<file path="src/rtl/mips_instr_encoder_if.sv">
// Request/response bundle for mips_instr_encoder: abstract op request in, encoded MIPS word out.
// master = request producer / word consumer; slave = the encoder.
interface mips_instr_encoder_if #(
  parameter int DEPTH = 4
);
  logic                       in_valid;
  logic                       in_ready;
  logic [3:0]                 op_sel;
  logic [4:0]                 rs;
  logic [4:0]                 rt;
  logic [4:0]                 rd;
  logic [15:0]                imm;
  logic                       out_valid;
  logic                       out_ready;
  logic [31:0]                instr;
  logic [5:0]                 opc;
  logic [5:0]                 funct;
  logic [$clog2(DEPTH):0]     level;
  logic                       err;

  modport master (
    output in_valid, op_sel, rs, rt, rd, imm, out_ready,
    input  in_ready, out_valid, instr, opc, funct, level, err
  );

  modport slave (
    input  in_valid, op_sel, rs, rt, rd, imm, out_ready,
    output in_ready, out_valid, instr, opc, funct, level, err
  );
endinterface

</file>
<file path="src/rtl/mips_instr_encoder.sv">
// Encodes abstract op requests into 32-bit MIPS words and queues them in a DEPTH-entry FIFO.
// Optional macro MIPS_ENC_ILLEGAL_TRAP_EN: drop illegal op_sel and raise sticky err instead of pushing a NOP.
module mips_instr_encoder #(
  parameter int DEPTH = 4
) (
  input  logic               clk,
  input  logic               rst_n,
  mips_instr_encoder_if.slave bus
);
  localparam int            AW       = $clog2(DEPTH);
  localparam logic [AW:0]   FULL_LVL = (AW+1)'(DEPTH);

  function automatic logic [31:0] encode(input logic [3:0]  op,
                                         input logic [4:0]  s,
                                         input logic [4:0]  t,
                                         input logic [4:0]  d,
                                         input logic [15:0] im);
    logic [31:0] w;
    w = '0;
    case (op)
      4'd0:    w = {6'b000000, s, t, d, 5'b00000, 6'b100000};
      4'd1:    w = {6'b000000, s, t, d, 5'b00000, 6'b100010};
      4'd2:    w = {6'b000000, s, t, d, 5'b00000, 6'b100100};
      4'd3:    w = {6'b000000, s, t, d, 5'b00000, 6'b100101};
      4'd4:    w = {6'b000000, s, t, d, 5'b00000, 6'b101010};
      4'd5:    w = {6'b100011, s, t, im};
      4'd6:    w = {6'b101011, s, t, im};
      4'd7:    w = {6'b000100, s, t, im};
      4'd8:    w = {6'b001000, s, t, im};
      default: w = '0;
    endcase
    return w;
  endfunction

  logic [31:0]   mem [DEPTH];
  logic [AW-1:0] wr_ptr;
  logic [AW-1:0] rd_ptr;
  logic [AW:0]   level_q;
  logic [31:0]   enc_p0;
  logic [31:0]   head;
  logic          accept;
  logic          push;
  logic          pop;

  // stage p0: combinational encode of the incoming request
  assign enc_p0 = encode(bus.op_sel, bus.rs, bus.rt, bus.rd, bus.imm);
  assign accept = bus.in_valid && bus.in_ready;

`ifdef MIPS_ENC_ILLEGAL_TRAP_EN
  logic err_q;
  assign push = accept && (bus.op_sel <= 4'd8);

  always_ff @(posedge clk or negedge rst_n) begin
    if (!rst_n)                             err_q <= 1'b0;
    else if (accept && (bus.op_sel > 4'd8)) err_q <= 1'b1;
  end
  assign bus.err = err_q;
`else
  assign push    = accept;
  assign bus.err = 1'b0;
`endif

  assign pop = bus.out_valid && bus.out_ready;

  always_ff @(posedge clk or negedge rst_n) begin
    if (!rst_n) begin
      wr_ptr  <= '0;
      rd_ptr  <= '0;
      level_q <= '0;
    end else begin
      if (push) wr_ptr <= wr_ptr + AW'(1);
      if (pop)  rd_ptr <= rd_ptr + AW'(1);
      case ({push, pop})
        2'b10:   level_q <= level_q + (AW+1)'(1);
        2'b01:   level_q <= level_q - (AW+1)'(1);
        default: level_q <= level_q;
      endcase
    end
  end

  // stage p1: storage is data-only, never reset; validity comes from level_q
  always_ff @(posedge clk) begin
    if (push) mem[wr_ptr] <= enc_p0;
  end

  assign head          = mem[rd_ptr];
  assign bus.level     = level_q;
  assign bus.in_ready  = (level_q != FULL_LVL);
  assign bus.out_valid = (level_q != '0);
  assign bus.instr     = bus.out_valid ? head : 32'h0;
  assign bus.opc       = bus.instr[31:26];
  assign bus.funct     = bus.instr[5:0];
endmodule

</file>
<file path="src/flat_wrapper.sv">
// flat-port wrapper written by rule: the top's interface ports become plain ports
module mips_instr_encoder_flat 
#(
  parameter int DEPTH = 4
)
  (clk, rst_n, bus_in_valid, bus_op_sel, bus_rs, bus_rt, bus_rd, bus_imm, bus_out_ready, bus_in_ready, bus_out_valid, bus_instr, bus_opc, bus_funct, bus_level, bus_err);
  mips_instr_encoder_if #(.DEPTH(DEPTH)) bus_i ();
  input  logic clk;
  input  logic rst_n;
  input wire logic [$bits(bus_i.in_valid)-1:0] bus_in_valid;
  input wire logic [$bits(bus_i.op_sel)-1:0] bus_op_sel;
  input wire logic [$bits(bus_i.rs)-1:0] bus_rs;
  input wire logic [$bits(bus_i.rt)-1:0] bus_rt;
  input wire logic [$bits(bus_i.rd)-1:0] bus_rd;
  input wire logic [$bits(bus_i.imm)-1:0] bus_imm;
  input wire logic [$bits(bus_i.out_ready)-1:0] bus_out_ready;
  output wire logic [$bits(bus_i.in_ready)-1:0] bus_in_ready;
  output wire logic [$bits(bus_i.out_valid)-1:0] bus_out_valid;
  output wire logic [$bits(bus_i.instr)-1:0] bus_instr;
  output wire logic [$bits(bus_i.opc)-1:0] bus_opc;
  output wire logic [$bits(bus_i.funct)-1:0] bus_funct;
  output wire logic [$bits(bus_i.level)-1:0] bus_level;
  output wire logic [$bits(bus_i.err)-1:0] bus_err;
  assign bus_i.in_valid = bus_in_valid;
  assign bus_i.op_sel = bus_op_sel;
  assign bus_i.rs = bus_rs;
  assign bus_i.rt = bus_rt;
  assign bus_i.rd = bus_rd;
  assign bus_i.imm = bus_imm;
  assign bus_i.out_ready = bus_out_ready;
  assign bus_in_ready = bus_i.in_ready;
  assign bus_out_valid = bus_i.out_valid;
  assign bus_instr = bus_i.instr;
  assign bus_opc = bus_i.opc;
  assign bus_funct = bus_i.funct;
  assign bus_level = bus_i.level;
  assign bus_err = bus_i.err;
  mips_instr_encoder #(.DEPTH(DEPTH)) u_core (.clk(clk), .rst_n(rst_n), .bus(bus_i));
endmodule
</file>
<file path="config.mk">
export PLATFORM = asap7
export DESIGN_NAME = mips_instr_encoder_flat
export DESIGN_NICKNAME = d
export VERILOG_FILES = /design/src/rtl/mips_instr_encoder_if.sv /design/src/rtl/mips_instr_encoder.sv /design/src/flat_wrapper.sv
export SDC_FILE = /design/constraint.sdc
export NUM_CORES = 1
export LEC_CHECK = 0
export BUFFER_PORTS_ARGS = -buffer_cell BUFx4_ASAP7_75t_R
export CAP_MARGIN = 20
export CORE_ASPECT_RATIO = 1.1
export CORE_UTILIZATION = 35
export CORNER = BC
export CTS_CLUSTER_DIAMETER = 40
export CTS_CLUSTER_SIZE = 10
export DETAILED_ROUTE_END_ITERATION = 10
export PLACE_DENSITY_LB_ADDON = 0.2
export REMOVE_ABC_BUFFERS = 1
export SLEW_MARGIN = 20
export SYNTH_ARGS = -nofsm -noshare
export SYNTH_HDL_FRONTEND = slang
export SYNTH_SLANG_ARGS = --single-unit
export TNS_END_PERCENT = 5
</file>
<file path="constraint.sdc">
# times in ps, capacitances in fF
create_clock -name clk -period 210 [get_ports clk]
set_input_delay 31.5 -clock clk [delete_from_list [all_inputs] [get_ports clk]]
set_output_delay 31.5 -clock clk [all_outputs]
set_load 5 [all_outputs]
</file>
==> flow_summary.ini, run 1 <==
[finish]
drive_gt1_share_pct = 44.6
area_growth_pct = 20.9
final_util_pct = 42.9
nets = 913
num_antenna_cells = 0

[power_and_ir_drop]
seqPwrFrac_pct = 27.5
internal-power_mw = 4.64
power.switching_mw = 2.67
switching_share_pct = 36.5
leakage_nw = 74.0
ir_drop_mv = 21.3
comb_power_share_pct = 56.9
power_frac_clock_pct = 15.6
powerDensity_nw_per_um2 = 60600

[drt]
ant_nets = 0
dr_wl_m4_um = 131
route.m3.wl_um = 1110
drt-total-wl_um = 2270
via_per_inst = 7.01
wl_m2_um = 964
drtIter0Drc = 132
vias = 7122
wire_per_inst_um = 2.23
drt-pass1-iter-count = 5
route.detailed.drc = 0

[clock_tree]
cts_root_buf = BUFx4
numClockSinks = 123
clock_latency_ps = 61
htree_levels = 4
clkTransAtPathRegs_ps = 11
cts_tree = built
cts_buffer_depth = 2
cts-buffers-inserted = 17

[outcome]
violations = setup timing
status = finished, violations left

[sta]
fin_crit_sh_pct = 123
skew_ps = 3.19
relSlewSlack_pct = 82.1
fmaxAchievable_mhz = 3870
rsz0062_at_grt = true
fin_ws_ps = -48.4
tns_ps = -1892
slew_violations = 0
hold_slack_ps = 3.55
setup_viol = 44
max_slew.worst_pin.slew_ps = 57.4
hold_viol = 0
period_needed_ps = 258

[die]
die_height_um = 19.7
fp.dieArea_um2 = 357
start_util_pct = 35.5
ios = 89
die_x_um = 18.1
std_cell_rows = 65
core_area_um2 = 281

[grt]
grt_max_degree = 49
gr-total-overflow = 0
grt_use_total_pct = 7.62
grt_pass1_vias = 6575
grt_pass1_wl_um = 3450

[setup_path]
worst_path_max_delay_cell = DFFASRHQNx1
cp.required_ps = 179
cp_max_fo = 8
startpoint_type = flop
cpMostUsedCell = BUFx6f
path_cells = BUFx6f, BUFx12f, NAND2x1, OA211x2, OA21x2, BUFx6f
cp-startpoint = u_core.rd_ptr[0]
cpPeakStageDelay_ps = 48
rr_startpoint = u_core.bus.level[1]
worstSetupPathType = flop to primary output
arrival_ps = 227
critPathCaptureType = primary output

[synth]
synth-seq-cells = 123
syn_inst = 781
yosysSeqAreaShare_pct = 36.5
synthesis.area_um2 = 99.8
ys_warn_count = 1
synth_area_per_cell_um2 = 0.128
synth_cell_types = 31

[min_path]
min_from = bus_imm[10]
hp-class = input port to flop

[place]
place_congestion = 0.537
dp_hpwl_um = 1540
port_buffers = 85
dp_worst_setup_slack_ps = 14.1

[job]
maxCapViolCount = 0
kinds of logic after synthesis:
| family | after synthesis | synth area share (%) |
|---|---|---|
| other | 2 | 0.0876 |
| flip-flops | 123 | 36.5 |
| buffers and inverters | 174 | 11.8 |
| AND/OR/NAND/NOR | 147 | 13.4 |
| AO/OA/AOI/OAI | 329 | 37.1 |
| XOR/XNOR | 6 | 0.964 |
worst max-delay path: cells and delay by family, from the launching register on:
kind            cells  cell delay, ps
buf+inv             3              55
compound gates      2              53
flops               1              48
simple gates        1               6
metrics by stage:
stage | std cells | power (mW) | area, µm²
6_report | 1016 | 7.31 | 121
5_1_grt | 1016 | 7.55 | 121
4_1_cts | 1009 | 7.18 | 118
3_5_place_dp | 963 | 5.88 | 110
3_3_place_gp | 963 | 5.88 | 110
2_1_floorplan | 704 | 4.72 | 92.3
cell usage in the layout, fill, tap and decap left out, types with 24 or more instances in the layout:
cell	Yosys	routed
DFFHQNx1	116	116
AO21x1	110	110
INVx1	87	87
OA21x2	66	66
OA211x2	63	63
BUFx4	0	60
NAND2x1	74	59
BUFx6f	7	48
OA31x2	29	29
OAI21x1	26	26
AND4x1	24	24
layer usage:
| metal | part of all wire [%] | track usage, % | vias to the layer above |
|---|---|---|---|
| M4 | 5.8 | 1.97 | 56 |
| M6 | 0 | 0 | 0 |
| M2 | 43 | 17.9 | 3965 |
| M7 | 0 | 0 | - |
| M3 | 49 | 15.4 | 246 |
| M5 | 2.5 | 1.76 | 0 |
| M1 | - | - | 2855 |
area by class of cell:
class | count | area [µm²]
clock buffers | 23 | 5.15
inverters | 89 | 3.98
flip-flops and latches | 123 | 36.5
clock inverters | 8 | 0.991
repair buffers | 151 | 17.5
tie cells | 10 | 0.437
well taps | 130 | 3.79
fillers | 1445 | 161
multi-input cells | 482 | 52.3
synthesized netlist by cell type:
cell,instances,area (µm²)
NOR2x1,1,0.0875
BUFx12f,5,1.31
TIELOx1,1,0.0437
INVx1,87,3.81
AO21x1,110,9.62
BUFx2,63,4.59
AO22x1,5,0.656
OA21x2,66,6.74
OA211x2,63,7.35
XNOR2x2,5,0.802
AO21x2,11,1.12
INVx4,2,0.175
NOR2x2,1,0.146
NAND3x1,1,0.160
NAND2x1,74,6.47
DFFASRHQNx1,7,2.65
AND3x1,19,1.66
NAND2x2,1,0.146
OAI21x1,26,3.03
OA31x2,29,6.34
AND2x2,19,1.66
AND4x1,24,2.45
DFFHQNx1,116,33.8
XOR2x2,1,0.160
AOI21x1,19,2.22
OR4x1,1,0.102
BUFx6f,7,1.02
TIEHIx1,1,0.0437
OR3x1,6,0.525
BUFx4f,1,0.117
BUFx3,9,0.787
what timing repair did:
item | 4_1_cts | 5_1_grt
setup buffers | 2 | 4
hold buffers | 13 | 2
cloned | 0 | 2
endpoints found under the setup margin | 44 | 44
resized for setup | 45 | 41
pin swaps | 5 | 20
hold endpoints to repair | 47 | 4
state kept, by name, summed over array words and instances, names as in the netlist:
name	count
u_core.bus.level	3
u_core.mem	116
u_core.rd_ptr	2
u_core.wr_ptr	2
power by group through the flow:
| stage | Sequential, mW | Combinational (mW) | Clock (mW) |
|---|---|---|---|
| after global placement | 2.03 | 3.85 | 0 |
| after global routing | 2.03 | 4.34 | 1.18 |
| final | 2.01 | 4.16 | 1.14 |
| after detailed placement | 2.03 | 3.85 | 0 |
| after CTS | 1.99 | 4.03 | 1.15 |
| after floorplan | 2.10 | 2.62 | 0 |
final timing paths:
path | end | slack, ps | cells after the start
min | u_core.mem[0][10] | 4 | 3
min in group asynchronous | u_core.bus.level[2] | 5 | 4
min reg2reg | u_core.mem[3][28] | 37 | 1
max in group asynchronous | u_core.rd_ptr[0] | 187 | 4
max reg2reg | u_core.mem[1][14] | 13 | 7
max | bus_opc[5] | -48 | 6
Power figures use the tool's default switching activity.
==> inputs of run 2 (changes only) <==
ABC_AREA = 1   (was not set)
CELL_PAD_IN_SITES_DETAIL_PLACEMENT = 1   (was not set)
CELL_PAD_IN_SITES_GLOBAL_PLACEMENT = 1   (was not set)
clock period = 250 ps   (was 210 ps; I/O delays follow)
==> flow_summary.ini, run 2 <==
[outcome]
status = finished, violations left
violations = setup timing

[synth]
yosysSeqAreaShare_pct = 41.6
yosysMostFrequentCell = AO21x1
synthFlopType = DFFHQNx1
synth_area_leaders = DFFHQNx1 39%, AO21x1 19%, AOI21x1 10%
synth_top_area_share_pct = 38.5
synth-seq-cells = 123
async_flop_share_pct = 5.69
yosys.area.top_type = DFFHQNx1
synth_area_per_cell_um2 = 0.131
synth_cell_types = 23
ys_warn_count = 1
synthesis.area_um2 = 87.8
syn_inst = 669
synth_common_cells = 189 x AO21x1, 116 x DFFHQNx1, 78 x AOI21x1, 63 x OAI21x1, 59 x BUFx2

[die]
std_cell_rows = 61
die_x_um = 17.1
die_height_um = 18.6
core_area_um2 = 248
start_util_pct = 35.4
fp.dieArea_um2 = 318
ios = 89

[finish]
nFillCells = 1507
nets = 788
drive_gt1_share_pct = 29.4
final_common_cell = AO21x1
largest_reg_flops = 116
fin_cells = 883
num_antenna_cells = 0
area_growth_pct = 20.8
multi_input_area_um2 = 45.0
final_cell_mix = 189 x AO21x1, 116 x DFFHQNx1, 78 x AOI21x1
top_register = u_core.mem
seqCellArea_um2 = 36.5

[clock_tree]
cts_buffer_depth = 2
numClockSinks = 123
clkTransAtPathRegs_ps = 11
clock_latency_ps = 61
cts_tree = built
cts_root_buf = BUFx4
htree_levels = 4
cts-buffers-inserted = 17

[place]
port_buffers = 85
dp_hpwl_um = 1410
dp_cells = 837
dp_worst_setup_slack_ps = 39.2
place_congestion = 0.538

[drt]
dr_wl_m4_um = 169
vias = 6462
drt-total-wl_um = 2300
wl_m2_um = 910
via_per_inst = 7.32
ant_nets = 0
wire_per_inst_um = 2.61
route.m3.wl_um = 1160
drtIter0Drc = 95
route.detailed.drc = 0
drt-pass1-iter-count = 4

[job]
maxCapViolCount = 0

[setup_path]
critPathCaptureType = primary output
cp_max_fo = 29
arrival_ps = 231
startpoint_type = flop
cp.required_ps = 213
worstSetupPathType = flop to primary output

[power_and_ir_drop]
ir_drop_mv = 10.3
powerDensity_nw_per_um2 = 54700
leakage_nw = 62.6

[sta]
fmaxAchievable_mhz = 3720
fin_ws_ps = -18.9
fin_crit_sh_pct = 108
slew_violations = 0
max_slew.worst_pin.slew_ps = 104
period_needed_ps = 269
skew_ps = 3.01
setup_viol = 42
hold_viol = 0
relSlewSlack_pct = 67.4
rsz0062_at_grt = true

[grt]
grt_use_total_pct = 9.04
grt_pass1_vias = 6525
gr-total-overflow = 0
grt_max_degree = 37
grt_pass1_wl_um = 3510

[min_path]
hp-class = input port to flop
-- run 2: cell types whose count changed after synthesis, sizes merged, moves of 24 or more --
cell and change:
AO21 +68, INV -65, AND4 -24, NAND2 -52
OAI21 +37, AND2 +36, OA31 -29, OA211 -63
AOI21 +59, OA21 -64
-- run 2: repair_timing --
item	4_1_cts	5_1_grt
hold buffers	2	7
pin swaps	2	6
setup endpoints to repair	43	43
setup buffers	2	1
resized for setup	37	13
endpoints found under the hold margin	7	13
gates cloned	3	0
-- run 2: layout make-up --
type                    count  share of cell area, %
multi-input cells         452                   42.4
flip-flops and latches    123                   34.4
repair buffers            121                   12.4
clock buffers              27                   5.69
well taps                 122                   3.35
inverters                  24                   1.04
tie cells                  10                  0.412
clock inverters             4                  0.330
-- run 2: cell families (layout without fill, tap and decap cells) --
group | count (synthesis) | after routing | share of synthesized area, %
and+or+nand+nor | 104 | 104 | 10.6
DFF | 123 | 123 | 41.6
xor gates and xnor gates | 7 | 7 | 1.28
buffers and inverters | 92 | 176 | 7.13
AOI/OAI and AO/OA | 341 | 341 | 39.3
other | 2 | 10 | 0.0997
-- run 2: per-stage QoR --
step / cell area (µm²) / utilization, % / hold WS [ps] / power (mW) / TNS (ps)
after global routing: 106 / 42.7 / 0.290 / 5.98 / -872
after floorplan: 82.9 / - / 20.6 / 3.82 / -12123
after global placement: 97.2 / 39.2 / 42.3 / 4.61 / 0
after detailed placement: 97.2 / 39.2 / 42.8 / 4.64 / 0
final: 106 / 42.7 / 2.07 / 5.80 / -531
after CTS: 105 / 42.4 / 0.188 / 5.79 / -617
-- run 2: path summary, 6_finish.rpt --
| kind | start | to | slack (ps) | cells after the start |
|---|---|---|---|---|
| max | u_core.rd_ptr[1] | bus_instr[27] | -19 | 6 |
| min | bus_imm[15] | u_core.mem[2][15] | 2 | 3 |
| max reg2reg | u_core.bus.level[1] | u_core.wr_ptr[1] | 27 | 6 |
| min reg2reg | u_core.mem[3][12] | u_core.mem[3][12] | 43 | 2 |
| max in group asynchronous | rst_n | u_core.rd_ptr[1] | 221 | 4 |
| min in group asynchronous | rst_n | u_core.bus.level[2] | 12 | 4 |
-- run 2: per-layer routing --
metal / vias to the layer above / GRT usage (%) / part of all wire, %
M4: 66 / 2.60 / 7.3
M5: 0 / 2.20 / 2.9
M1: 2425 / - / -
M2: 3685 / 20.4 / 40
M7: - / 0 / 0
M3: 286 / 18.8 / 50
M6: 0 / 0 / 0
-- run 2: worst max-delay path, cell delays in order, from the launching register on --
cell and delay (ps):
DFFASRHQNx1 51, BUFx12 31, AO21x1 19, AO21x1 17, AOI21x1 11, BUFx6f 18
BUFx6f 15
-- run 2: where the power goes --
| group | total, mW | switching (mW) | internal, mW |
|---|---|---|---|
| registers | 1.58 | 0.200 | 1.38 |
| logic | 3.20 | 1.73 | 1.47 |
| clock network | 1.02 | 0.328 | 0.695 |
==> inputs of run 3 (changes only) <==
TNS_END_PERCENT = 100   (was 5)
==> flow_summary.ini, run 3 (synthesis results as in run 2) <==
[power_and_ir_drop]
ir_drop_mv = 12.3
powerDensity_nw_per_um2 = 55300
leakage_nw = 64.4

[min_path]
whs_path_depth = 3
min_from = bus_imm[15]
hp-class = input port to flop
whs_endpoint = u_core.mem[2][15]

[drt]
via_per_inst = 7.35
vias = 6534
wire_per_inst_um = 2.61
drt-total-wl_um = 2320
drtIter0Drc = 98
ant_nets = 0
route.detailed.drc = 0
drt-pass1-iter-count = 3

[die]
die_x_um = 17.1
std_cell_rows = 61
ios = 89
start_util_pct = 35.4
fp.dieArea_um2 = 318
die_height_um = 18.6
core_area_um2 = 248

[grt]
grt_max_degree = 37
grt_use_total_pct = 9.08
grt_pass1_wl_um = 3530
grt_pass1_vias = 6540
gr-total-overflow = 0

[sta]
period_needed_ps = 269
rsz0062_at_grt = true
fin_ws_ps = -19.3
slew_violations = 0
hold_slack_ps = 2.09
setup_viol = 42
tns_ps = -523
hold_viol = 0
fmaxAchievable_mhz = 3710
skew_ps = 3.05
fin_crit_sh_pct = 108
max_slew.worst_pin.slew_ps = 103
relSlewSlack_pct = 67.7

[finish]
final_cell_mix = 189 x AO21x1, 116 x DFFHQNx1, 78 x AOI21x1
final_util_pct = 43.4
nets = 794
largest_reg_flops = 116
drive_gt1_share_pct = 30.0
area_growth_pct = 22.7
num_antenna_cells = 0
final_common_cell = AO21x1
top_register = u_core.mem

[clock_tree]
clock_latency_ps = 61
cts_tree = built
cts-buffers-inserted = 17
htree_levels = 4
numClockSinks = 123
cts_buffer_depth = 2
cts_root_buf = BUFx4
clkTransAtPathRegs_ps = 11

[place]
dp_hpwl_um = 1410
place_congestion = 0.538
port_buffers = 85
dp_worst_setup_slack_ps = 39.2

[setup_path]
rr_startpoint = u_core.bus.level[1]
startpoint_type = flop
cp.required_ps = 213
path_cells = BUFx12, AO21x1, AO21x1, AOI21x1, BUFx6f, BUFx4f
worstSetupPathType = flop to primary output
reg2reg_depth = 6
arrival_ps = 232
worst-r2r-setup-slack_ps = 40
cp_max_fo = 29
rr_endpoint = u_core.mem[3][6]
cpMostUsedCell = AO21x1
worst_path_max_delay_cell = DFFASRHQNx1
cpPeakStageDelay_ps = 50
critPathCaptureType = primary output

[outcome]
violations = setup timing
status = finished, violations left

[job]
maxCapViolCount = 0
[run 3: changes by cell type in the layout (fill, tap and decap cells not counted)]
| cell | before | now |
|---|---|---|
| BUFx4 | 72 | 52 |
| BUFx6f | 18 | 38 |
| BUFx3 | 14 | 17 |
| BUFx12f | 1 | 2 |
| BUFx2 | 10 | 11 |
| BUFx4f | 6 | 7 |
[run 3: worst max-delay path by stage]
| stage | from | to | slack, ps | cells past startpoint |
|---|---|---|---|---|
| 6_report | u_core.rd_ptr[1] | bus_opc[5] | -19 | 6 |
| 5_1_grt | u_core.rd_ptr[1] | bus_funct[3] | -27 | 6 |
| 4_1_cts | u_core.rd_ptr[1] | bus_opc[5] | -19 | 7 |
| 3_5_place_dp | u_core.rd_ptr[1] | bus_opc[0] | 39 | 6 |
| 3_3_place_gp | u_core.rd_ptr[1] | bus_instr[31] | 41 | 5 |
| 2_1_floorplan | u_core.rd_ptr[1] | bus_instr[26] | -222 | 4 |
[run 3: metrics by stage]
stage	std cells	instance area, µm²	total power, mW
final	889	108	5.95
after global routing	889	108	6.14
after CTS	879	107	5.93
after detailed placement	837	97.2	4.64
after global placement	837	97.2	4.61
after floorplan	609	82.9	3.82
[run 3: report_power, final]
group          internal, mW  switching [mW]  total (mW)
Combinational          1.58            1.77        3.35
Clock                 0.695           0.327        1.02
Sequential             1.38           0.200        1.58
[run 3: cell type report]
class / instances / area (µm²)
clock buffer: 27 / 6.04
clock inverter: 4 / 0.350
fill: 1504 / 140
inverter: 24 / 1.11
multi-input combinational: 452 / 45.0
sequential: 123 / 36.5
tap: 122 / 3.56
tie: 10 / 0.437
timing repair buffer: 127 / 14.7
[run 3: what timing repair did]
item / 4_1_cts / 5_1_grt
hold buffers: 2 / 7
endpoints found under the setup margin: 43 / 43
pin swaps: 10 / 6
gates cloned: 4 / 1
setup buffers: 5 / 4
hold endpoints to repair: 7 / 13
resized for setup: 87 / 12
[run 3: per-layer routing]
metal / global-route usage [%] / vias to the layer above / wire, µm
M7: 0 / - / 0
M1: - / 2437 / -
M2: 20.6 / 3724 / 915
M6: 0 / 0 / 0
M3: 18.8 / 305 / 1170
M4: 2.53 / 68 / 175
M5: 2.18 / 0 / 67
[run 3: worst max-delay path, delay by kind of cell, from the launching register on]
family | cells | cell delay (ps)
buffers and inverters | 3 | 65
DFF | 1 | 50
AOI/OAI and AO/OA | 3 | 47
